The PDK used here is ASAP7 with modified .lib files: the timing, capacitance and power values were changed, while the .lef, .gds and wire RC files are unchanged. All results below are for the modified .lib, and differ from what the original PDK gives.

$ cat config.mk
export PLATFORM = asap7
export DESIGN_NAME = reset_sequencer
export DESIGN_NICKNAME = d
export VERILOG_FILES = /design/src/rtl/reset_sequencer.sv
export SDC_FILE = /design/constraint.sdc
export NUM_CORES = 1
export LEC_CHECK = 0
export BC_NLDM_LIB_FILES = /design/modified/asap7sc7p5t_AO_RVT_FF_nldm_211120.lib /design/modified/asap7sc7p5t_INVBUF_RVT_FF_nldm_220122.lib /design/modified/asap7sc7p5t_OA_RVT_FF_nldm_211120.lib /design/modified/asap7sc7p5t_SIMPLE_RVT_FF_nldm_211120.lib /design/modified/asap7sc7p5t_SEQ_RVT_FF_nldm_220123.lib
export BUFFER_PORTS_ARGS = -buffer_cell BUFx2_ASAP7_75t_R
export CORE_MARGIN = 1.2
export CORE_UTILIZATION = 59
export CORNER = BC
export CTS_CLUSTER_SIZE = 24
export DETAILED_ROUTE_END_ITERATION = 12
export GPL_TIMING_DRIVEN = 0
export PLACE_DENSITY = 0.8
export SETUP_SLACK_MARGIN = 30.0
export SLEW_MARGIN = 40
export SYNTH_ARGS = -nofsm -noshare
export SYNTH_HDL_FRONTEND = slang
export SYNTH_SLANG_ARGS = --single-unit
export TNS_END_PERCENT = 5
$ cat constraint.sdc
# times in ps, capacitances in fF
create_clock -name clk_i -period 220 [get_ports clk_i]
set_clock_uncertainty 20 [all_clocks]
set_input_delay 11 -clock clk_i [delete_from_list [all_inputs] [get_ports clk_i]]
set_output_delay 11 -clock clk_i [all_outputs]
set_load 0.5 [all_outputs]
$ cat src/rtl/reset_sequencer.sv
// Board reset fan-out: holds NUM_DOMAINS resets low after POR, releases them in ascending
// staggered order, and re-runs the release on a software request or watchdog timeout.
module reset_sequencer #(
    parameter int unsigned NUM_DOMAINS    = 4,
    parameter int unsigned STABLE_CYCLES  = 16,
    parameter int unsigned STAGGER_CYCLES = 4,
    parameter int unsigned HOLD_CYCLES    = 8,
    parameter int unsigned WDT_CYCLES     = 1024
) (
    input  logic                   clk_i,
    input  logic                   rst_ni,
    input  logic                   soft_rst_req_i,
    input  logic                   wdt_en_i,
    input  logic                   wdt_kick_i,
    output logic [NUM_DOMAINS-1:0] rst_n_o,
    output logic                   done_o,
    output logic [1:0]             cause_o
);

    localparam int unsigned MAX_A   = (STABLE_CYCLES > HOLD_CYCLES) ? STABLE_CYCLES : HOLD_CYCLES;
    localparam int unsigned MAX_CNT = (MAX_A > STAGGER_CYCLES) ? MAX_A : STAGGER_CYCLES;
    localparam int unsigned CNT_W   = (MAX_CNT > 1) ? $clog2(MAX_CNT) : 1;
    localparam int unsigned IDX_W   = (NUM_DOMAINS > 1) ? $clog2(NUM_DOMAINS) : 1;
    localparam int unsigned WDT_W   = $clog2(WDT_CYCLES);

    localparam logic [1:0] CAUSE_POR  = 2'd0;
    localparam logic [1:0] CAUSE_SOFT = 2'd1;
    localparam logic [1:0] CAUSE_WDT  = 2'd2;

    typedef enum logic [1:0] {
        ST_STABILIZE,
        ST_RELEASE,
        ST_RUN,
        ST_HOLD
    } state_e;

    state_e                 state_q;
    logic [CNT_W-1:0]       cnt_q;
    logic [IDX_W-1:0]       idx_q;
    logic [WDT_W-1:0]       wdt_q;
    logic [NUM_DOMAINS-1:0] rst_n_q;
    logic                   done_q;
    logic [1:0]             cause_q;

    logic wdt_expire_d;
    logic first_release_d;
    logic stagger_tick_d;

    always_comb begin
        wdt_expire_d    = wdt_en_i && !wdt_kick_i && (wdt_q == WDT_W'(WDT_CYCLES - 1));
        first_release_d = ((state_q == ST_STABILIZE) && (cnt_q == CNT_W'(STABLE_CYCLES - 1))) ||
                          ((state_q == ST_HOLD)      && (cnt_q == CNT_W'(HOLD_CYCLES - 1)));
        stagger_tick_d  = (cnt_q == CNT_W'(STAGGER_CYCLES - 1));
    end

    always_ff @(posedge clk_i) begin
        if (!rst_ni) begin
            state_q <= ST_STABILIZE;
            cnt_q   <= '0;
            idx_q   <= '0;
            wdt_q   <= '0;
            rst_n_q <= '0;
            done_q  <= 1'b0;
            cause_q <= CAUSE_POR;
        end else begin
            case (state_q)
                // STABILIZE and HOLD differ only in their wait length
                ST_STABILIZE, ST_HOLD: begin
                    if (first_release_d) begin
                        cnt_q      <= '0;
                        rst_n_q[0] <= 1'b1;
                        if (NUM_DOMAINS == 1) begin
                            state_q <= ST_RUN;
                            done_q  <= 1'b1;
                            wdt_q   <= '0;
                        end else begin
                            state_q <= ST_RELEASE;
                            idx_q   <= IDX_W'(1);
                        end
                    end else begin
                        cnt_q <= cnt_q + 1'b1;
                    end
                end
                ST_RELEASE: begin
                    if (stagger_tick_d) begin
                        cnt_q          <= '0;
                        rst_n_q[idx_q] <= 1'b1;
                        if (idx_q == IDX_W'(NUM_DOMAINS - 1)) begin
                            state_q <= ST_RUN;
                            done_q  <= 1'b1;
                            wdt_q   <= '0;
                        end else begin
                            idx_q <= idx_q + 1'b1;
                        end
                    end else begin
                        cnt_q <= cnt_q + 1'b1;
                    end
                end
                ST_RUN: begin
                    if (soft_rst_req_i || wdt_expire_d) begin
                        state_q <= ST_HOLD;
                        cnt_q   <= '0;
                        idx_q   <= '0;
                        wdt_q   <= '0;
                        rst_n_q <= '0;
                        done_q  <= 1'b0;
                        cause_q <= soft_rst_req_i ? CAUSE_SOFT : CAUSE_WDT;
                    end else if (!wdt_en_i || wdt_kick_i) begin
                        wdt_q <= '0;
                    end else begin
                        wdt_q <= wdt_q + 1'b1;
                    end
                end
                default: state_q <= ST_STABILIZE;
            endcase
        end
    end

    assign rst_n_o = rst_n_q;
    assign done_o  = done_q;
    assign cause_o = cause_q;

endmodule
$ cat asap7_excerpts/config.mk
# From asap7/config.mk (excerpt)
# The design's config.mk overrides what is set with ?=.
export DONT_USE_CELLS          = *x1p*_ASAP7* *xp*_ASAP7*
export DONT_USE_CELLS          += SDF* ICG*
export IO_PLACER_H             ?= M4
export IO_PLACER_V             ?= M5
export MIN_ROUTING_LAYER       ?= M2
export MIN_CLK_ROUTING_LAYER   ?= M4
export MAX_ROUTING_LAYER       ?= M7
$ cat asap7_excerpts/tech.lef
# From asap7/lef/asap7_tech_1x_201209.lef (excerpt)
LAYER M1
  TYPE ROUTING ;
  DIRECTION VERTICAL ;
  PITCH 0.036 ;
  WIDTH 0.018 ;
END M1
LAYER M2
  TYPE ROUTING ;
  DIRECTION HORIZONTAL ;
  WIDTH 0.018 ;
  PITCH 0.045 0.036 ;
END M2
LAYER M3
  TYPE ROUTING ;
  DIRECTION VERTICAL ;
  PITCH 0.036 ;
  WIDTH 0.018 ;
END M3
LAYER M4
  TYPE ROUTING ;
  DIRECTION HORIZONTAL ;
  PITCH 0.048 ;
  WIDTH 0.024 ;
END M4
LAYER M5
  TYPE ROUTING ;
  DIRECTION VERTICAL ;
  PITCH 0.048 ;
  WIDTH 0.024 ;
END M5
LAYER M6
  TYPE ROUTING ;
  DIRECTION HORIZONTAL ;
  PITCH 0.064 ;
  WIDTH 0.032 ;
END M6
LAYER M7
  TYPE ROUTING ;
  DIRECTION VERTICAL ;
  PITCH 0.064 ;
  WIDTH 0.032 ;
  TYPE ROUTING ;
  DIRECTION VERTICAL ;
END M7
# From asap7/lef/asap7sc7p5t_28_R_1x_220121a.lef (excerpt)
SITE asap7sc7p5t
  CLASS CORE ;
  SIZE 0.054 BY 0.270 ;
END asap7sc7p5t
$ cat asap7_excerpts/setRC.tcl
# From asap7/setRC.tcl (excerpt)
# kohm/um and fF/um, for estimates until the routed wires are extracted.
set_layer_rc -layer M2 -resistance 4.62311E-02 -capacitance 1.84542E-01
set_layer_rc -layer M3 -resistance 3.63251E-02 -capacitance 1.53955E-01
set_layer_rc -layer M4 -resistance 2.03083E-02 -capacitance 1.89434E-01
set_layer_rc -layer M5 -resistance 1.93005E-02 -capacitance 1.71593E-01
set_layer_rc -layer M6 -resistance 1.18619E-02 -capacitance 1.76146E-01
set_layer_rc -layer M7 -resistance 1.25311E-02 -capacitance 1.47030E-01
set_wire_rc -signal -resistance 3.23151E-02 -capacitance 1.73323E-01
set_wire_rc -clock -resistance 5.13971E-02 -capacitance 1.44549E-01
$ cat asap7_excerpts/modified/cells.lib
/* modified .lib (not the original values) */
/* Excerpt of the modified library that the flow read. It holds, for a selection of cell families,
   the type with the most total area after synthesis of the first run. It also covers part of the
   worst setup path after layout of the first run. Some of that path's arcs have their delay table,
   with only the index points near the path's slews and loads. Further tables are examples, with
   their first few index points only. Units and nominal conditions, the same in each file, are given
   once. Other cells, attributes and tables are omitted. */
/* /design/modified/asap7sc7p5t_AO_RVT_FF_nldm_211120.lib (modified) */
library (asap7sc7p5t_AO_RVT_FF_nldm_211120) {
  delay_model : table_lookup;
  capacitive_load_unit (1,ff);
  leakage_power_unit : "1pW";
  time_unit : "1ps";
  voltage_unit : "1V";
  input_threshold_pct_fall : 50;
  input_threshold_pct_rise : 50;
  nom_voltage : 0.77;
  output_threshold_pct_fall : 50;
  output_threshold_pct_rise : 50;
  slew_lower_threshold_pct_fall : 10;
  slew_lower_threshold_pct_rise : 10;
  slew_upper_threshold_pct_fall : 90;
  slew_upper_threshold_pct_rise : 90;
  lu_table_template (delay_template_7x7_x1) {
    variable_1 : input_net_transition;
    variable_2 : total_output_net_capacitance;
  }
  cell (AO32x1_ASAP7_75t_R) {
    area : 0.11664;
    leakage_power () {
      value : 69.7024;
    }
    pin (Y) {
      direction : output;
      function : "(A1 * A2 * A3) + (B1 * B2)";
      timing () {
        related_pin : "A1";
        timing_sense : positive_unate;
        timing_type : combinational;
        cell_rise (delay_template_7x7_x1) {
          index_1 ("5, 10");
          index_2 ("0.72, 1.44");
          values ( \
            "12.6715, 14.6938", \
            "13.6947, 15.7125" \
          );
        }
      }
    }
    pin (A1) {
      direction : input;
      capacitance : 0.656001;
    }
    pin (A2) {
      direction : input;
      capacitance : 0.55429;
    }
    pin (A3) {
      direction : input;
      capacitance : 0.610589;
    }
    pin (B1) {
      direction : input;
      capacitance : 0.573373;
    }
    pin (B2) {
      direction : input;
      capacitance : 0.522845;
    }
  }
}
/* /design/modified/asap7sc7p5t_INVBUF_RVT_FF_nldm_220122.lib (modified) */
library (asap7sc7p5t_INVBUF_RVT_FF_nldm_211120) {
  lu_table_template (delay_template_7x7_x1) {
    variable_1 : input_net_transition;
    variable_2 : total_output_net_capacitance;
  }
  power_lut_template (power_template_7x7_x1) {
    variable_1 : input_transition_time;
    variable_2 : total_output_net_capacitance;
  }
  cell (BUFx2_ASAP7_75t_R) {
    area : 0.0729;
    leakage_power () {
      value : 88.7182;
    }
    pin (Y) {
      direction : output;
      function : "A";
    }
    pin (A) {
      direction : input;
      capacitance : 0.836711;
    }
  }
  cell (BUFx6f_ASAP7_75t_R) {
    area : 0.1458;
    pin (Y) {
      direction : output;
      function : "A";
      timing () {
        related_pin : "A";
        timing_sense : positive_unate;
        timing_type : combinational;
        cell_fall (delay_template_7x7_x1) {
          index_1 ("10, 20");
          index_2 ("5.76, 11.52, 23.04");
          values ( \
            "8.54094, 10.1146, 12.8803", \
            "10.3083, 11.8531, 14.6173" \
          );
        }
      }
    }
    pin (A) {
      direction : input;
      capacitance : 1.93308;
    }
  }
  cell (INVx1_ASAP7_75t_R) {
    area : 0.04374;
    leakage_power () {
      value : 30.9854;
    }
    pin (Y) {
      direction : output;
      function : "!A";
      timing () {
        related_pin : "A";
        timing_sense : negative_unate;
        timing_type : combinational;
        cell_rise (delay_template_7x7_x1) {
          index_1 ("5, 10");
          index_2 ("0.72, 1.44");
          values ( \
            "3.34624, 4.6186", \
            "4.2985, 5.70207" \
          );
        }
      }
      internal_power () {
        related_pin : "A";
        rise_power (power_template_7x7_x1) {
          index_1 ("5, 10");
          index_2 ("0.72, 1.44, 2.88");
          values ( \
            "0.257588, 0.265292, 0.271613", \
            "0.248013, 0.25265, 0.257342" \
          );
        }
      }
    }
    pin (A) {
      direction : input;
      capacitance : 0.929854;
    }
  }
}
/* /design/modified/asap7sc7p5t_OA_RVT_FF_nldm_211120.lib (modified) */
library (asap7sc7p5t_OA_RVT_FF_nldm_211120) {
  lu_table_template (delay_template_7x7_x1) {
    variable_1 : input_net_transition;
    variable_2 : total_output_net_capacitance;
  }
  power_lut_template (power_template_7x7_x1) {
    variable_1 : input_transition_time;
    variable_2 : total_output_net_capacitance;
  }
  cell (OA21x2_ASAP7_75t_R) {
    area : 0.10206;
    pin (Y) {
      direction : output;
      function : "(A1 * B) + (A2 * B)";
      timing () {
        related_pin : "A1";
        timing_sense : positive_unate;
        timing_type : combinational;
        cell_fall (delay_template_7x7_x1) {
          index_1 ("5, 10");
          index_2 ("1.44, 2.88, 5.76");
          values ( \
            "17.4985, 20.0586, 24.3003", \
            "18.5973, 21.1522, 25.3963" \
          );
        }
      }
    }
    pin (A1) {
      direction : input;
      capacitance : 0.729661;
    }
    pin (A2) {
      direction : input;
      capacitance : 0.765218;
    }
    pin (B) {
      direction : input;
      capacitance : 0.750859;
    }
  }
  cell (OAI21x1_ASAP7_75t_R) {
    area : 0.11664;
    leakage_power () {
      value : 58.6077;
    }
    pin (Y) {
      direction : output;
      function : "(!A1 * !A2) + (!B)";
      internal_power () {
        related_pin : "B";
        when : "(!A1 * A2)";
        rise_power (power_template_7x7_x1) {
          index_1 ("5, 10, 20");
          index_2 ("0.72, 1.44");
          values ( \
            "0.493164, 0.5027", \
            "0.481739, 0.487494", \
            "0.481876, 0.486243" \
          );
        }
      }
    }
    pin (A1) {
      direction : input;
      capacitance : 1.46227;
    }
    pin (A2) {
      direction : input;
      capacitance : 1.27313;
    }
    pin (B) {
      direction : input;
      capacitance : 1.62709;
    }
  }
}
/* /design/modified/asap7sc7p5t_SIMPLE_RVT_FF_nldm_211120.lib (modified) */
library (asap7sc7p5t_SIMPLE_RVT_FF_nldm_250407) {
  lu_table_template (delay_template_7x7) {
    variable_1 : input_net_transition;
    variable_2 : total_output_net_capacitance;
  }
  cell (AND3x1_ASAP7_75t_R) {
    area : 0.08748;
    cell_leakage_power : 74.7995;
    leakage_power () {
      value : 74.7995;
    }
    pin (Y) {
      direction : output;
      function : "(A * B * C)";
    }
    pin (A) {
      direction : input;
      capacitance : 0.712121;
    }
    pin (B) {
      direction : input;
      capacitance : 0.667567;
    }
    pin (C) {
      direction : input;
      capacitance : 0.703505;
    }
  }
  cell (AND4x1_ASAP7_75t_R) {
    area : 0.10206;
    pin (Y) {
      direction : output;
      function : "(A * B * C * D)";
      timing () {
        related_pin : "D";
        timing_sense : positive_unate;
        timing_type : combinational;
        cell_rise (delay_template_7x7) {
          index_1 ("10, 20");
          index_2 ("0.72, 1.44");
          values ( \
            "19.2597, 21.7691", \
            "20.1646, 22.6737" \
          );
        }
      }
    }
    pin (A) {
      direction : input;
      capacitance : 0.716773;
    }
    pin (B) {
      direction : input;
      capacitance : 0.669106;
    }
    pin (C) {
      direction : input;
      capacitance : 0.667201;
    }
    pin (D) {
      direction : input;
      capacitance : 0.686761;
    }
  }
  cell (NAND2x1_ASAP7_75t_R) {
    area : 0.08748;
    cell_leakage_power : 77.4042;
    leakage_power () {
      value : 77.4042;
    }
    pin (Y) {
      direction : output;
      function : "(!A) + (!B)";
      timing () {
        related_pin : "A";
        timing_sense : negative_unate;
        timing_type : combinational;
        cell_rise (delay_template_7x7) {
          index_1 ("5, 10, 20");
          index_2 ("0.72, 1.44");
          values ( \
            "5.04071, 6.34218", \
            "6.10609, 7.41533", \
            "7.9913, 9.54908" \
          );
        }
      }
    }
    pin (A) {
      direction : input;
      capacitance : 1.32715;
    }
    pin (B) {
      direction : input;
      capacitance : 1.32908;
    }
  }
  cell (NOR2x1_ASAP7_75t_R) {
    area : 0.08748;
    cell_leakage_power : 33.9459;
    leakage_power () {
      value : 33.9459;
    }
    pin (Y) {
      direction : output;
      function : "(!A * !B)";
      timing () {
        related_pin : "A";
        timing_sense : negative_unate;
        timing_type : combinational;
        cell_rise (delay_template_7x7) {
          index_1 ("5, 10, 20");
          index_2 ("0.72, 1.44");
          values ( \
            "5.07968, 6.49394", \
            "5.9921, 7.4515", \
            "7.16759, 8.9076" \
          );
        }
      }
    }
    pin (A) {
      direction : input;
      capacitance : 1.40538;
    }
    pin (B) {
      direction : input;
      capacitance : 1.42441;
    }
  }
  cell (OR2x6_ASAP7_75t_R) {
    area : 0.17496;
    pin (Y) {
      direction : output;
      function : "(A) + (B)";
      timing () {
        related_pin : "A";
        timing_sense : positive_unate;
        timing_type : combinational;
        cell_fall (delay_template_7x7) {
          index_1 ("10, 20");
          index_2 ("5.76, 11.52, 23.04");
          values ( \
            "15.1262, 17.4255, 21.2712", \
            "17.3058, 19.5978, 23.4503" \
          );
        }
      }
    }
    pin (A) {
      direction : input;
      capacitance : 1.60266;
    }
    pin (B) {
      direction : input;
      capacitance : 1.59582;
    }
  }
  cell (OR3x1_ASAP7_75t_R) {
    area : 0.08748;
    cell_leakage_power : 56.0612;
    leakage_power () {
      value : 56.0612;
    }
    pin (Y) {
      direction : output;
      function : "(A) + (B) + (C)";
    }
    pin (A) {
      direction : input;
      capacitance : 0.941321;
    }
    pin (B) {
      direction : input;
      capacitance : 0.882989;
    }
    pin (C) {
      direction : input;
      capacitance : 0.930626;
    }
  }
  cell (OR4x2_ASAP7_75t_R) {
    area : 0.11664;
    pin (Y) {
      direction : output;
      function : "(A) + (B) + (C) + (D)";
      timing () {
        related_pin : "B";
        timing_sense : positive_unate;
        timing_type : combinational;
        cell_fall (delay_template_7x7) {
          index_1 ("20, 40");
          index_2 ("2.88, 5.76, 11.52");
          values ( \
            "25.3495, 29.0209, 35.0372", \
            "28.4617, 32.1238, 38.1643" \
          );
        }
      }
    }
    pin (A) {
      direction : input;
      capacitance : 0.946012;
    }
    pin (B) {
      direction : input;
      capacitance : 0.884117;
    }
    pin (C) {
      direction : input;
      capacitance : 0.880824;
    }
    pin (D) {
      direction : input;
      capacitance : 0.90679;
    }
  }
  cell (XOR2x2_ASAP7_75t_R) {
    area : 0.16038;
    cell_leakage_power : 124.599;
    leakage_power () {
      value : 124.599;
    }
    pin (Y) {
      direction : output;
      function : "(A * !B) + (!A * B)";
      timing () {
        related_pin : "A";
        timing_sense : non_unate;
        timing_type : combinational;
        cell_rise (delay_template_7x7) {
          index_1 ("5, 10");
          index_2 ("1.44, 2.88");
          values ( \
            "20.4197, 22.705", \
            "21.7168, 24.0057" \
          );
        }
      }
    }
    pin (A) {
      direction : input;
      capacitance : 1.11533;
    }
    pin (B) {
      direction : input;
      capacitance : 1.21155;
    }
  }
}
/* /design/modified/asap7sc7p5t_SEQ_RVT_FF_nldm_220123.lib (modified) */
library (asap7sc7p5t_SEQ_RVT_FF_nldm_220123) {
  lu_table_template (delay_template_7x7) {
    variable_1 : input_net_transition;
    variable_2 : total_output_net_capacitance;
  }
  power_lut_template (passive_power_template_7x1) {
    variable_1 : input_transition_time;
  }
  cell (DFFHQNx1_ASAP7_75t_R) {
    area : 0.2916;
    leakage_power () {
      value : 162.754;
    }
    pin (QN) {
      direction : output;
      function : "IQN";
    }
    pin (CLK) {
      direction : input;
      capacitance : 0.52723;
      internal_power () {
        when : "(!D * !QN)";
        fall_power (passive_power_template_7x1) {
          index_1 ("5, 10, 20");
          values ( \
            "0.970818, 0.962981, 0.956007" \
          );
        }
      }
    }
    pin (D) {
      direction : input;
      capacitance : 0.627563;
    }
    ff (IQN,IQNN) {
      clocked_on : "CLK";
      next_state : "!D";
    }
  }
  cell (DFFHQNx2_ASAP7_75t_R) {
    area : 0.30618;
    pin (QN) {
      direction : output;
      function : "IQN";
      timing () {
        related_pin : "CLK";
        timing_sense : non_unate;
        timing_type : rising_edge;
        cell_fall (delay_template_7x7) {
          index_1 ("10, 20");
          index_2 ("2.88, 5.76");
          values ( \
            "46.448, 53.1024", \
            "49.2362, 55.8899" \
          );
        }
      }
    }
    pin (CLK) {
      direction : input;
      capacitance : 0.527179;
    }
    pin (D) {
      direction : input;
      capacitance : 0.627769;
    }
    ff (IQN,IQNN) {
      clocked_on : "CLK";
      next_state : "!D";
    }
  }
}
(results with the modified .lib)
### Cells and area after synthesis of the first run, for the excerpt's cell types

Cells by type:

| cell type | count | area (um^2) |
|---|---|---|
| DFFHQNx1 | 25 | 7.290 |
| INVx1 | 24 | 1.050 |
| OAI21x1 | 9 | 1.050 |
| OR3x1 | 10 | 0.875 |
| OA21x2 | 8 | 0.816 |
| AND3x1 | 9 | 0.787 |
| AND4x1 | 7 | 0.714 |
| AO32x1 | 5 | 0.583 |
| NAND2x1 | 5 | 0.437 |
| NOR2x1 | 4 | 0.350 |
| BUFx2 | 4 | 0.292 |
| OR4x2 | 2 | 0.233 |
| OR2x6 | 1 | 0.175 |
| XOR2x2 | 1 | 0.160 |
| BUFx6f | 1 | 0.146 |
| types not in the excerpt (14) | 40 | 4.461 |
| all cells | 155 | 19.421 |

### Slew, load and delay along the final worst setup path of the first run

Extracted parasitics: loads include the wires, and delays are computed at the effective capacitance, not at the whole load.

| launch | value |
|---|---|
| path type | reg2reg |
| clock arrival at the launching flip-flop | 21.3 ps |

Arcs:

| cell type | timing arc | edges | wire delay to the input (ps) | slew at the input (ps) | fanout | load capacitance (fF) | arc delay (ps) |
|---|---|---|---|---|---|---|---|
| DFFHQNx2 | CLK -> QN | rise -> fall | 0.0 | 18.9 | 3 | 3.73 | 50.7 |
| OR4x2 | B -> Y | fall -> fall | 0.6 | 24.5 | 4 | 5.24 | 28.7 |
| OR2x6 | A -> Y | fall -> fall | 0.8 | 16.6 | 6 | 6.43 | 16.7 |
| OA21x2 | A1 -> Y | fall -> fall | 0.3 | 8.1 | 2 | 3.48 | 21.4 |
| BUFx6f | A -> Y | fall -> fall | 0.5 | 14.1 | 10 | 12.26 | 10.0 |
| OAI21x1 | A1 -> Y | fall -> rise | 2.3 | 11.1 | 1 | 0.78 | 9.8 |
| AND4x1 | D -> Y | rise -> rise | 0.1 | 11.8 | 1 | 0.77 | 19.6 |

| end of the path | value |
|---|---|
| arrival | 182.8 ps |
| data required time | 216.1 ps |
| path slack | 33.3 ps |

(results with the modified .lib)
==> results of run 1 <==
[cell families after synthesis]
logic type / count (synthesis) / share of synthesized area (%)
simple gates: 58 / 28.98
compound gates: 42 / 25.00
buf+inv: 29 / 7.658
flops: 25 / 37.54
xor+xnor: 1 / 0.8258
[synthesized netlist by cell type]
| cell | number |
|---|---|
| AND2x2 | 7 |
| AND3x1 | 9 |
| AND4x1 | 7 |
| AND4x2 | 1 |
| AO21x1 | 4 |
| AO22x1 | 1 |
| AO32x1 | 5 |
| AOI211x1 | 1 |
| AOI21x1 | 5 |
| AOI221x1 | 1 |
| AOI22x1 | 1 |
| BUFx2 | 4 |
| BUFx6f | 1 |
| DFFHQNx1 | 25 |
| INVx1 | 24 |
| NAND2x1 | 5 |
| NOR2x1 | 4 |
| NOR3x1 | 1 |
| OA211x2 | 7 |
| OA21x2 | 8 |
| OAI21x1 | 9 |
| OR2x2 | 3 |
| OR2x4 | 4 |
| OR2x6 | 1 |
| OR3x1 | 10 |
| OR3x4 | 1 |
| OR4x1 | 3 |
| OR4x2 | 2 |
| XOR2x2 | 1 |
[per-stage QoR]
| step | setup slack, ps | cell area, um^2 | hold slack, ps | utilization, % | total power, W |
|---|---|---|---|---|---|
| global placement | 24.99 | 21.39 | -1.510 | 69.86 | 0.0002681 |
| finish | 33.27 | 23.23 | 1.190 | 75.86 | 0.0003712 |
| global route | 28.96 | 23.23 | 1.749 | 75.86 | 0.0003764 |
| detailed placement | 25.61 | 21.39 | -1.386 | 69.86 | 0.0002683 |
| floorplan | 34.19 | 19.42 | -10.44 | - | 0.0002625 |
| CTS | 31.30 | 22.38 | 1.187 | 73.10 | 0.0003668 |
[cell type report]
class                           count  area (um^2)  area share (%)
Buffer                              5       0.4374           1.883
Clock buffer                        4       0.3353           1.444
Inverter                           24        1.050           4.520
Multi-Input combinational cell    101        10.64           45.83
Sequential cell                    25        7.348           31.64
Tap cell                           40        1.166           5.022
Timing Repair Buffer               29        2.245           9.667
[worst max-delay path, cell delays in order (launching register included)]
cell,delay [ps]
DFFHQNx2,51
OR4x2,29
OR2x6,17
OA21x2,21
BUFx6f,10
OAI21x1,10
AND4x1,20
[worst min-delay path by stage]
stage	from	slack (ps)	to	cells after the start
after floorplan	soft_rst_req_i	-10	cause_o[1]$_SDFFE_PN0P_	1
after global placement	soft_rst_req_i	-2	cause_o[1]$_SDFFE_PN0P_	2
after detailed placement	soft_rst_req_i	-1	cause_o[1]$_SDFFE_PN0P_	2
after CTS	wdt_en_i	1	wdt_q[9]$_SDFFE_PN0P_	4
after global routing	wdt_en_i	2	wdt_q[9]$_SDFFE_PN0P_	4
final	wdt_en_i	1	wdt_q[9]$_SDFFE_PN0P_	4
[registers in the layout, summed over array words and instances, names as in the netlist]
name,cells
wdt_q,10
cnt_q,4
rst_n_o,4
cause_o,2
idx_q,2
state_q,2
done_o,1
[per-layer routing]
metal	GRT usage [%]	share of wire [%]	vias up
M1	-	-	612
M6	0	0	0
M4	1.281	6.0	11
M7	0	0	-
M2	12.78	36	822
M3	14.44	55	67
M5	1.686	2.1	0
[timing repair]
item,4_1_cts,5_1_grt
endpoints found under the hold margin,22,0
hold buffers,9,0
setup endpoints to repair,0,10
setup buffers,0,9
gates resized for setup,0,4
[power groups by stage]
stage          Sequential (W)  Clock, W  Combinational [W]
2_1_floorplan        0.000243         0          0.0000190
3_3_place_gp         0.000244         0          0.0000243
3_5_place_dp         0.000244         0          0.0000244
4_1_cts              0.000235  0.000103          0.0000287
5_1_grt              0.000235  0.000106          0.0000350
6_report             0.000235  0.000102          0.0000338
==> metrics.md, run 1 <==
| Metric | Value |
|---|---|
| Pleak | `15.11 nW` |
| Setup Crit Path Kind | `register to register` |
| Setup TNS | `0 ps` |
| Top cells by area, synth | `DFFHQNx1, INVx1, OAI21x1, OR3x1, OA211x2` |
| # port buffers | `11` |
| Share of the synthesized area in the top cell type | `37.54%` |
| Worst setup path end | `idx_q[1]$_SDFFE_PN0P_` |
| Area grow syn2layout | `19.59%` |
| HP Class | `input port to register` |
| Placer Congestion | `0.4691` |
| Fin. Hold Viols | `0` |
| M3 WL | `184 um` |
| I/O pins | `12` |
| Row Count | `20` |
| Clk Latency, worst-skew pair | `22 ps` |
| Wire length on M2 | `120 um` |
| Total core area | `30.62 um^2` |
| Pint | `0.0002961 W` |
| Grt total ovfl | `0` |
| Status | `finished, final reports clean` |
| Setup crit start | `wdt_q[3]$_SDFFE_PN0P_` |
| Tmin final | `186.7 ps` |
| Nets | `194` |
| H-tree levels | `1` |
| Remaining DRCs | `0` |
| Largest area contributor in the netlist | `DFFHQNx1` |
| Cell count after synthesis | `155` |
| Global-route usage over all layers | `6.297%` |
| Count of final setup violators | `0` |
| Synth cell types | `29` |
| R2R Path Start | `wdt_q[3]$_SDFFE_PN0P_` |
| Maximum VDD drop | `9.352 mV` |
| Placed insts | `206` |
| Nature of the critical path endpoint | `register` |
| Antenna cells | `0` |
| Mean Syn Cell Area | `0.1253 um^2` |
| 1st-pass router iterations | `3` |
| Critical Path Start Type | `register` |
| CTS max path bufs | `2` |
| Vias/cell | `6.632` |
| WL/cell | `1.465 um` |
| M4 wire len | `20 um` |
| Die area | `66.21 um^2` |
| Share of cells above drive strength 1 | `40.96%` |
| Commonest non-fill, non-tap cell in the layout | `BUFx2` |
| Path depth of the worst reg2reg path | `6` |
| Worst Tran Pin Value | `53.03 ps` |
| Relative slew slack | `83.43%` |
| Vias in the first global route | `1478` |
| DRT iter0 DRCs | `31` |
| Worst-path clk slew | `19 ps` |
| Final WL | `334 um` |
| DIE HEIGHT | `8.137 um` |
| Max Fclk | `5.355 GHz` |
| Register-to-Register Setup Slack | `33 ps` |
| Comb power frac | `9.1%` |
| Pwr Density | `15980 mW/mm^2` |
| Worst r2r dst | `idx_q[1]$_SDFFE_PN0P_` |
| DR vias | `1512` |
| Synth warnings | `1` |
| Clk Tree Root Cell | `BUFx2` |
| First-pass GRT wire length | `576 um` |
| Finished Layout Cells | `228` |
| Starting Density | `63.43%` |
| Syn nets | `160` |
| Seq/Total Area, Yosys | `37.54%` |
| Largest net degree at the start of global routing | `15` |
| Die Wd | `8.137 um` |
| RSZ-0062 raised after global routing | `true` |
| Layout fillers | `153` |
| Clock network fraction of total power | `27.6%` |
| CTS tree | `done` |
| WP data required | `216 ps` |
| Psw | `0.00007513 W` |
| CTS Buf Count | `3` |
| Switching share of total power | `20.24%` |
| Register share of total power | `63.3%` |
| Part of the cycle the worst path needs | `84.88%` |
| Mapped cell area | `19.42 um^2` |
| Crit path arrival time | `183 ps` |
| Pins Over Slew Limit | `0` |
| Clock sinks | `25` |
| Post-synthesis register bit count | `25` |
| Detailed placement HPWL | `238.4 um` |
| Most frequent cells in the layout | `BUFx2, INVx1, DFFHQNx1` |
| Crit Path Max Fanout | `10` |
| Routed Antenna Nets | `0` |
| Max cap viols | `0` |
Note: power is estimated with default switching activity, not from simulation.
==> inputs of run 2 (changes only) <==
clock period = 195 ps   (was 220 ps; I/O delays follow)
(results with the modified .lib)
==> metrics.md, run 2 (synthesized netlist as in run 1, its figures left out) <==
| Metric | Value |
|---|---|
| Register-to-Register Setup Slack | `12 ps (-21 ps)` |
| Final setup margin | `12.35 ps (-20.93 ps)` |
| Vias in the first global route | `1400 (-5.3%)` |
| Pleak | `17.05 nW (+13%)` |
| Count of final setup violators | `0 (unchanged)` |
| Grt total ovfl | `0 (unchanged)` |
| DRT iter0 DRCs | `51 (+65%)` |
| Crit path arrival time | `177 ps (-6 ps)` |
| DIE HEIGHT | `8.137 um (unchanged)` |
| Register Area | `7.377 um^2 (+0.40%)` |
| Vias/cell | `6.380 (-3.8%)` |
| Nets | `208 (+7.2%)` |
| Antenna cells | `0 (unchanged)` |
| Fin. Hold Viols | `0 (unchanged)` |
| Starting Density | `63.43% (unchanged)` |
| Max reg flops | `10 (unchanged)` |
| Nature of the critical path endpoint | `register` |
| Tmin final | `182.7 ps (-4.073 ps)` |
| I/O pins | `12 (unchanged)` |
| Relative slew slack | `89.15% (+5.7 points)` |
| Pins Over Slew Limit | `0 (unchanged)` |
| Die Wd | `8.137 um (unchanged)` |
| DR vias | `1544 (+2.1%)` |
| CTS tree | `done` |
| Status | `finished, final reports clean` |
| Die area | `66.21 um^2 (unchanged)` |
| Worst-path clk slew | `19 ps (about the same)` |
| WL/cell | `1.483 um (+1.3%)` |
| 1st-pass router iterations | `4 (+1)` |
| CTS max path bufs | `2 (unchanged)` |
| Area of the multi-input gates | `10.69 um^2 (+0.41%)` |
| Pwr Density | `17260 mW/mm^2 (+8.0%)` |
| Final WL | `359 um (+7.5%)` |
| Maximum VDD drop | `12.34 mV (+32%)` |
| # port buffers | `11 (unchanged)` |
| Setup Crit Path Kind | `register to register` |
| CTS Buf Count | `3 (unchanged)` |
| Clk Latency, worst-skew pair | `22 ps (about the same)` |
| Share of cells above drive strength 1 | `48.02% (+7.1 points)` |
| Part of the cycle the worst path needs | `93.67% (+8.8 points)` |
| Most frequent cells in the layout | `BUFx2, INVx1, BUFx3` |
| Layout fillers | `136 (-11%)` |
| Max cap viols | `0 (unchanged)` |
| Post-Place Worst Slack | `4.758 ps (-20.86 ps)` |
| Placer Congestion | `0.4937 (+5.2%)` |
| H-tree levels | `1 (unchanged)` |
| Setup TNS | `0 ps (unchanged)` |
| Worst Tran Pin Value | `34.72 ps (-18.31 ps)` |
| Largest net degree at the start of global routing | `15 (unchanged)` |
| Placed insts | `206 (unchanged)` |
| Critical Path Start Type | `register` |
| Clock sinks | `25 (unchanged)` |
| HP Class | `input port to register` |
| Finished Layout Cells | `242 (+6.1%)` |
| Global-route usage over all layers | `6.844% (+0.55 points)` |
| WP data required | `189 ps (-27 ps)` |
| Max Fclk | `5.475 GHz (+2.2%)` |
| Crit Path Max Fanout | `5 (-5)` |
| Detailed placement HPWL | `234.4 um (-1.7%)` |
| RSZ-0062 raised after global routing | `true` |
| Commonest non-fill, non-tap cell in the layout | `BUFx2` |
| Clk Tree Root Cell | `BUFx2` |
| Remaining DRCs | `0 (unchanged)` |
| Routed Antenna Nets | `0 (unchanged)` |
| Row Count | `20 (unchanged)` |
| Reg with most FFs | `wdt_q` |
| Total core area | `30.62 um^2 (unchanged)` |
| First-pass GRT wire length | `617 um (+7.1%)` |
| Area grow syn2layout | `26.20%` |
==> run 2: changes by cell type in the layout (fill, tap and decap cells not counted), sizes merged <==
cell and change:
BUF +14
==> run 2: power by group <==
part	switching [W]	leakage (nW)	total, W	internal (W)
registers	0.00000322	4.72	0.000264	0.000261
clock network	0.0000621	0.222	0.000114	0.0000524
logic	0.0000195	12.1	0.0000442	0.0000247
total	0.0000848	17.1	0.000423	0.000338
==> run 2: area by class of cell <==
type,instances,share of cell area [%]
well taps,40,4.759
clock buffers,4,1.368
flip-flops and latches,25,30.10
multi-input cells,101,43.60
repair buffers,43,14.04
plain buffers,5,1.785
inverters,24,4.343
==> run 2: path summary, 6_finish.rpt <==
check                               start                 endpoint  depth (start not counted)
hold / removal                   wdt_en_i    wdt_q[9]$_SDFFE_PN0P_                          4
hold reg to reg   rst_n_o[1]$_SDFFE_PN0P_  rst_n_o[1]$_SDFFE_PN0P_                          1
setup reg to reg    wdt_q[1]$_SDFFE_PN0P_    cnt_q[2]$_SDFFE_PN0P_                          7
setup / recovery    wdt_q[1]$_SDFFE_PN0P_    cnt_q[2]$_SDFFE_PN0P_                          7
==> run 2: critical path, stage by stage, from the launching register on <==
cell	delay (ps)
DFFHQNx1	39
BUFx3	10
OR4x2	26
OR2x6	16
OA21x2	23
BUFx6f	10
OAI21x1	9
AND4x1	21
==> run 2: timing repair <==
action                                  CTS  global route
hold buffers                             10             0
hold endpoints to repair                 22             0
pin swaps                                 5             5
gates resized for setup                   9             0
endpoints found under the setup margin   21            22
gates cloned                              0             1
setup buffers                            19             2
==> run 2: stage by stage <==
stage                     cell area [um^2]  util [%]  hold WS [ps]  total power, W
final                                24.51     80.05        0.1941       0.0004230
after floorplan                      19.44         -        -11.69       0.0002963
after CTS                            24.26     79.24        0.6590       0.0004240
after detailed placement             21.40     69.90        -2.571       0.0003028
after global placement               21.40     69.90        -2.565       0.0003026
after global routing                 24.51     80.05        0.3664       0.0004311
==> run 2: per-layer routing <==
layer	GRT usage, %	wire (um)
M7	0	0
M6	0	0
M5	1.437	5
M4	1.342	31
M3	13.51	175
M2	16.89	147
==> inputs of run 3 (changes only) <==
CELL_PAD_IN_SITES_DETAIL_PLACEMENT = 1   (was default)
CELL_PAD_IN_SITES_GLOBAL_PLACEMENT = 1   (was default)
CORE_UTILIZATION = 47   (was 59)
PLACE_DENSITY = 0.81   (was 0.8)
(results with the modified .lib)
==> metrics.md, run 3 (synthesized netlist as in run 1, its figures left out) <==
| Metric | Value |
|---|---|
| Tmin final | `180.8 ps (-1.874 ps)` |
| Row Count | `23 (+15%)` |
| Vias/cell | `6.653 (+4.3%)` |
| Max cap viols | `0 (unchanged)` |
| Worst Tran Pin Value | `34.27 ps (-0.4502 ps)` |
| RSZ-0062 raised after global routing | `true` |
| WL/cell | `1.806 um (+22%)` |
| Commonest non-fill, non-tap cell in the layout | `BUFx2` |
| Pins Over Slew Limit | `0 (unchanged)` |
| Clock sinks | `25 (unchanged)` |
| Global-route usage over all layers | `7.280% (+0.44 points)` |
| Maximum VDD drop | `6.130 mV (-50%)` |
| M4 wire len | `35 um (+13%)` |
| Remaining DRCs | `0 (unchanged)` |
| Status | `finished, final reports clean` |
| Max Fclk | `5.532 GHz (+1.0%)` |
| Clk Tree Root Cell | `BUFx2` |
| Vias in the first global route | `1595 (+14%)` |
| Max reg flops | `10 (unchanged)` |
| 1st-pass router iterations | `2 (-2)` |
| Die area | `77.93 um^2 (+18%)` |
| Area grow syn2layout | `27.10%` |
| Psw | `0.00008934 W (+5.4%)` |
| Placer Congestion | `0.4714 (-4.5%)` |
| Setup TNS | `0 ps (unchanged)` |
| WP data required | `191 ps (+2 ps)` |
| H-tree levels | `1 (unchanged)` |
| Reg with most FFs | `wdt_q` |
| # port buffers | `11 (unchanged)` |
| Final WL | `448 um (+25%)` |
| CTS Buf Count | `3 (unchanged)` |
| Switching share of total power | `20.84% (+0.80 points)` |
| Nature of the critical path endpoint | `register` |
| Setup Crit Path Kind | `register to register` |
| Pwr Density | `17360 mW/mm^2 (+0.61%)` |
| Crit Path Max Fanout | `6 (+1)` |
| Starting Density | `49.08% (-14 points)` |
| CTS max path bufs | `2 (unchanged)` |
| DR vias | `1650 (+6.9%)` |
| Path depth of the worst reg2reg path | `6 (-1)` |
| CTS tree | `done` |
| Fin. Hold Viols | `0 (unchanged)` |
| Worst r2r dst | `cnt_q[1]$_SDFFE_PN0P_` |
| Count of final setup violators | `0 (unchanged)` |
| Most frequent cells in the layout | `BUFx2, INVx1, BUFx3` |
| Critical Path Start Type | `register` |
| Part of the cycle the worst path needs | `92.71% (-0.96 points)` |
| Antenna cells | `0 (unchanged)` |
| DRT iter0 DRCs | `40 (-22%)` |
| Relative slew slack | `89.29% (+0.14 points)` |
| R2R Path Start | `wdt_q[6]$_SDFFE_PN0P_` |
| Hold depth | `4 (unchanged)` |
| Worst hold endpoint | `wdt_q[9]$_SDFFE_PN0P_` |
| Total core area | `39.57 um^2 (+29%)` |
| Die Wd | `8.828 um (+8.5%)` |
| CP cell instances | `OR4x1, OR2x6, OA21x2, BUFx3, OAI21x1, AND4x1` |
| Pint | `0.0003392 W (+0.32%)` |
| Slowest CP cell | `DFFHQNx2` |
| Clock network fraction of total power | `27.5% (+0.4 points)` |
| Comb power frac | `10.9% (+0.5 points)` |
| Register share of total power | `61.5% (-1.0 points)` |
| Grt total ovfl | `0 (unchanged)` |
| Routed Antenna Nets | `0 (unchanged)` |
| DIE HEIGHT | `8.828 um (+8.5%)` |
| Pleak | `17.05 nW (about the same)` |
| Fin util | `62.38% (-18 points)` |
| Crit path arrival time | `177 ps (about the same)` |
| Clk Latency, worst-skew pair | `22 ps (about the same)` |
| Detailed placement HPWL | `290.9 um (+24%)` |
| Hold Startpoint | `wdt_en_i` |
| Largest net degree at the start of global routing | `15 (unchanged)` |
| First-pass GRT wire length | `727 um (+18%)` |
| Wire length on M2 | `163 um (+11%)` |
| Worst-path clk slew | `19 ps (about the same)` |
| HP Class | `input port to register` |
| I/O pins | `12 (unchanged)` |
| M3 WL | `241 um (+38%)` |
| Register-to-Register Setup Slack | `14 ps (+2 ps)` |
| Nets | `208 (unchanged)` |
| Share of cells above drive strength 1 | `47.52% (-0.50 points)` |
| CP peak stage delay | `52 ps (+13 ps)` |
[run 3: cell types whose count changed in the layout (fill, tap and decap cells not counted)]
cell and change:
BUFx2 -1, BUFx3 +1, OR4x1 +1, OR4x2 -1
[run 3: cell type report]
cell class | instances | area [um^2]
timing repair buffer | 43 | 3.455
tap | 46 | 1.341
multi-input combinational | 101 | 10.67
buffer | 5 | 0.4374
inverter | 24 | 1.064
sequential | 25 | 7.377
clock buffer | 4 | 0.3353
fill | 317 | 14.89
[run 3: worst max-delay path by stage]
stage	start	endpoint	slack (ps)	depth (start not counted)
floorplan	wdt_q[0]$_SDFFE_PN0P_	cnt_q[1]$_SDFFE_PN0P_	10	6
global placement	wdt_q[0]$_SDFFE_PN0P_	cnt_q[2]$_SDFFE_PN0P_	4	6
detailed placement	wdt_q[0]$_SDFFE_PN0P_	cnt_q[1]$_SDFFE_PN0P_	2	6
CTS	wdt_q[6]$_SDFFE_PN0P_	cnt_q[1]$_SDFFE_PN0P_	13	6
global route	wdt_q[6]$_SDFFE_PN0P_	cnt_q[2]$_SDFFE_PN0P_	10	6
finish	wdt_q[6]$_SDFFE_PN0P_	cnt_q[1]$_SDFFE_PN0P_	14	6
[run 3: layer usage]
layer	GRT usage (%)	share of wire (%)	vias up
M1	-	-	640
M2	14.92	36	925
M3	16.16	54	74
M4	2.011	7.8	11
M5	1.820	1.8	0
M6	0	0	0
M7	0	0	-
[run 3: through the flow]
| step | power, W | hold WS, ps | setup WS [ps] | cell area (um^2) | instances |
|---|---|---|---|---|---|
| 5_1_grt | 0.0004352 | 1.970 | 9.903 | 24.68 | 248 |
| 3_3_place_gp | 0.0003028 | -2.235 | 4.203 | 21.58 | 212 |
| 2_1_floorplan | 0.0002963 | -11.69 | 10.29 | 19.44 | 155 |
| 4_1_cts | 0.0004244 | 0.7274 | 13.24 | 24.13 | 242 |
| 3_5_place_dp | 0.0003035 | -2.108 | 2.063 | 21.58 | 212 |
| 6_report | 0.0004286 | 0.9855 | 14.22 | 24.68 | 248 |
[run 3: critical path: cells and delay by family (launching register included)]
family / cells / cell delay [ps]
buffers and inverters: 1 / 11
AOI/OAI and AO/OA: 2 / 32
and+or+nand+nor: 3 / 58
DFF: 1 / 52
[run 3: power by group through the flow]
stage          clock, W  combinational, W  sequential [W]
3_3_place_gp          0         0.0000274        0.000275
5_1_grt        0.000123         0.0000483        0.000264
4_1_cts        0.000117         0.0000424        0.000265
6_report       0.000118         0.0000469        0.000264
3_5_place_dp          0         0.0000279        0.000276
2_1_floorplan         0         0.0000213        0.000275
[run 3: repair_timing]
action / CTS / global route
setup endpoints to repair: 21 / 24
pin swaps: 3 / 2
endpoints found under the hold margin: 22 / 0
gates cloned: 1 / 0
hold buffers: 10 / 0
setup buffers: 15 / 6
gates resized for setup: 7 / 2
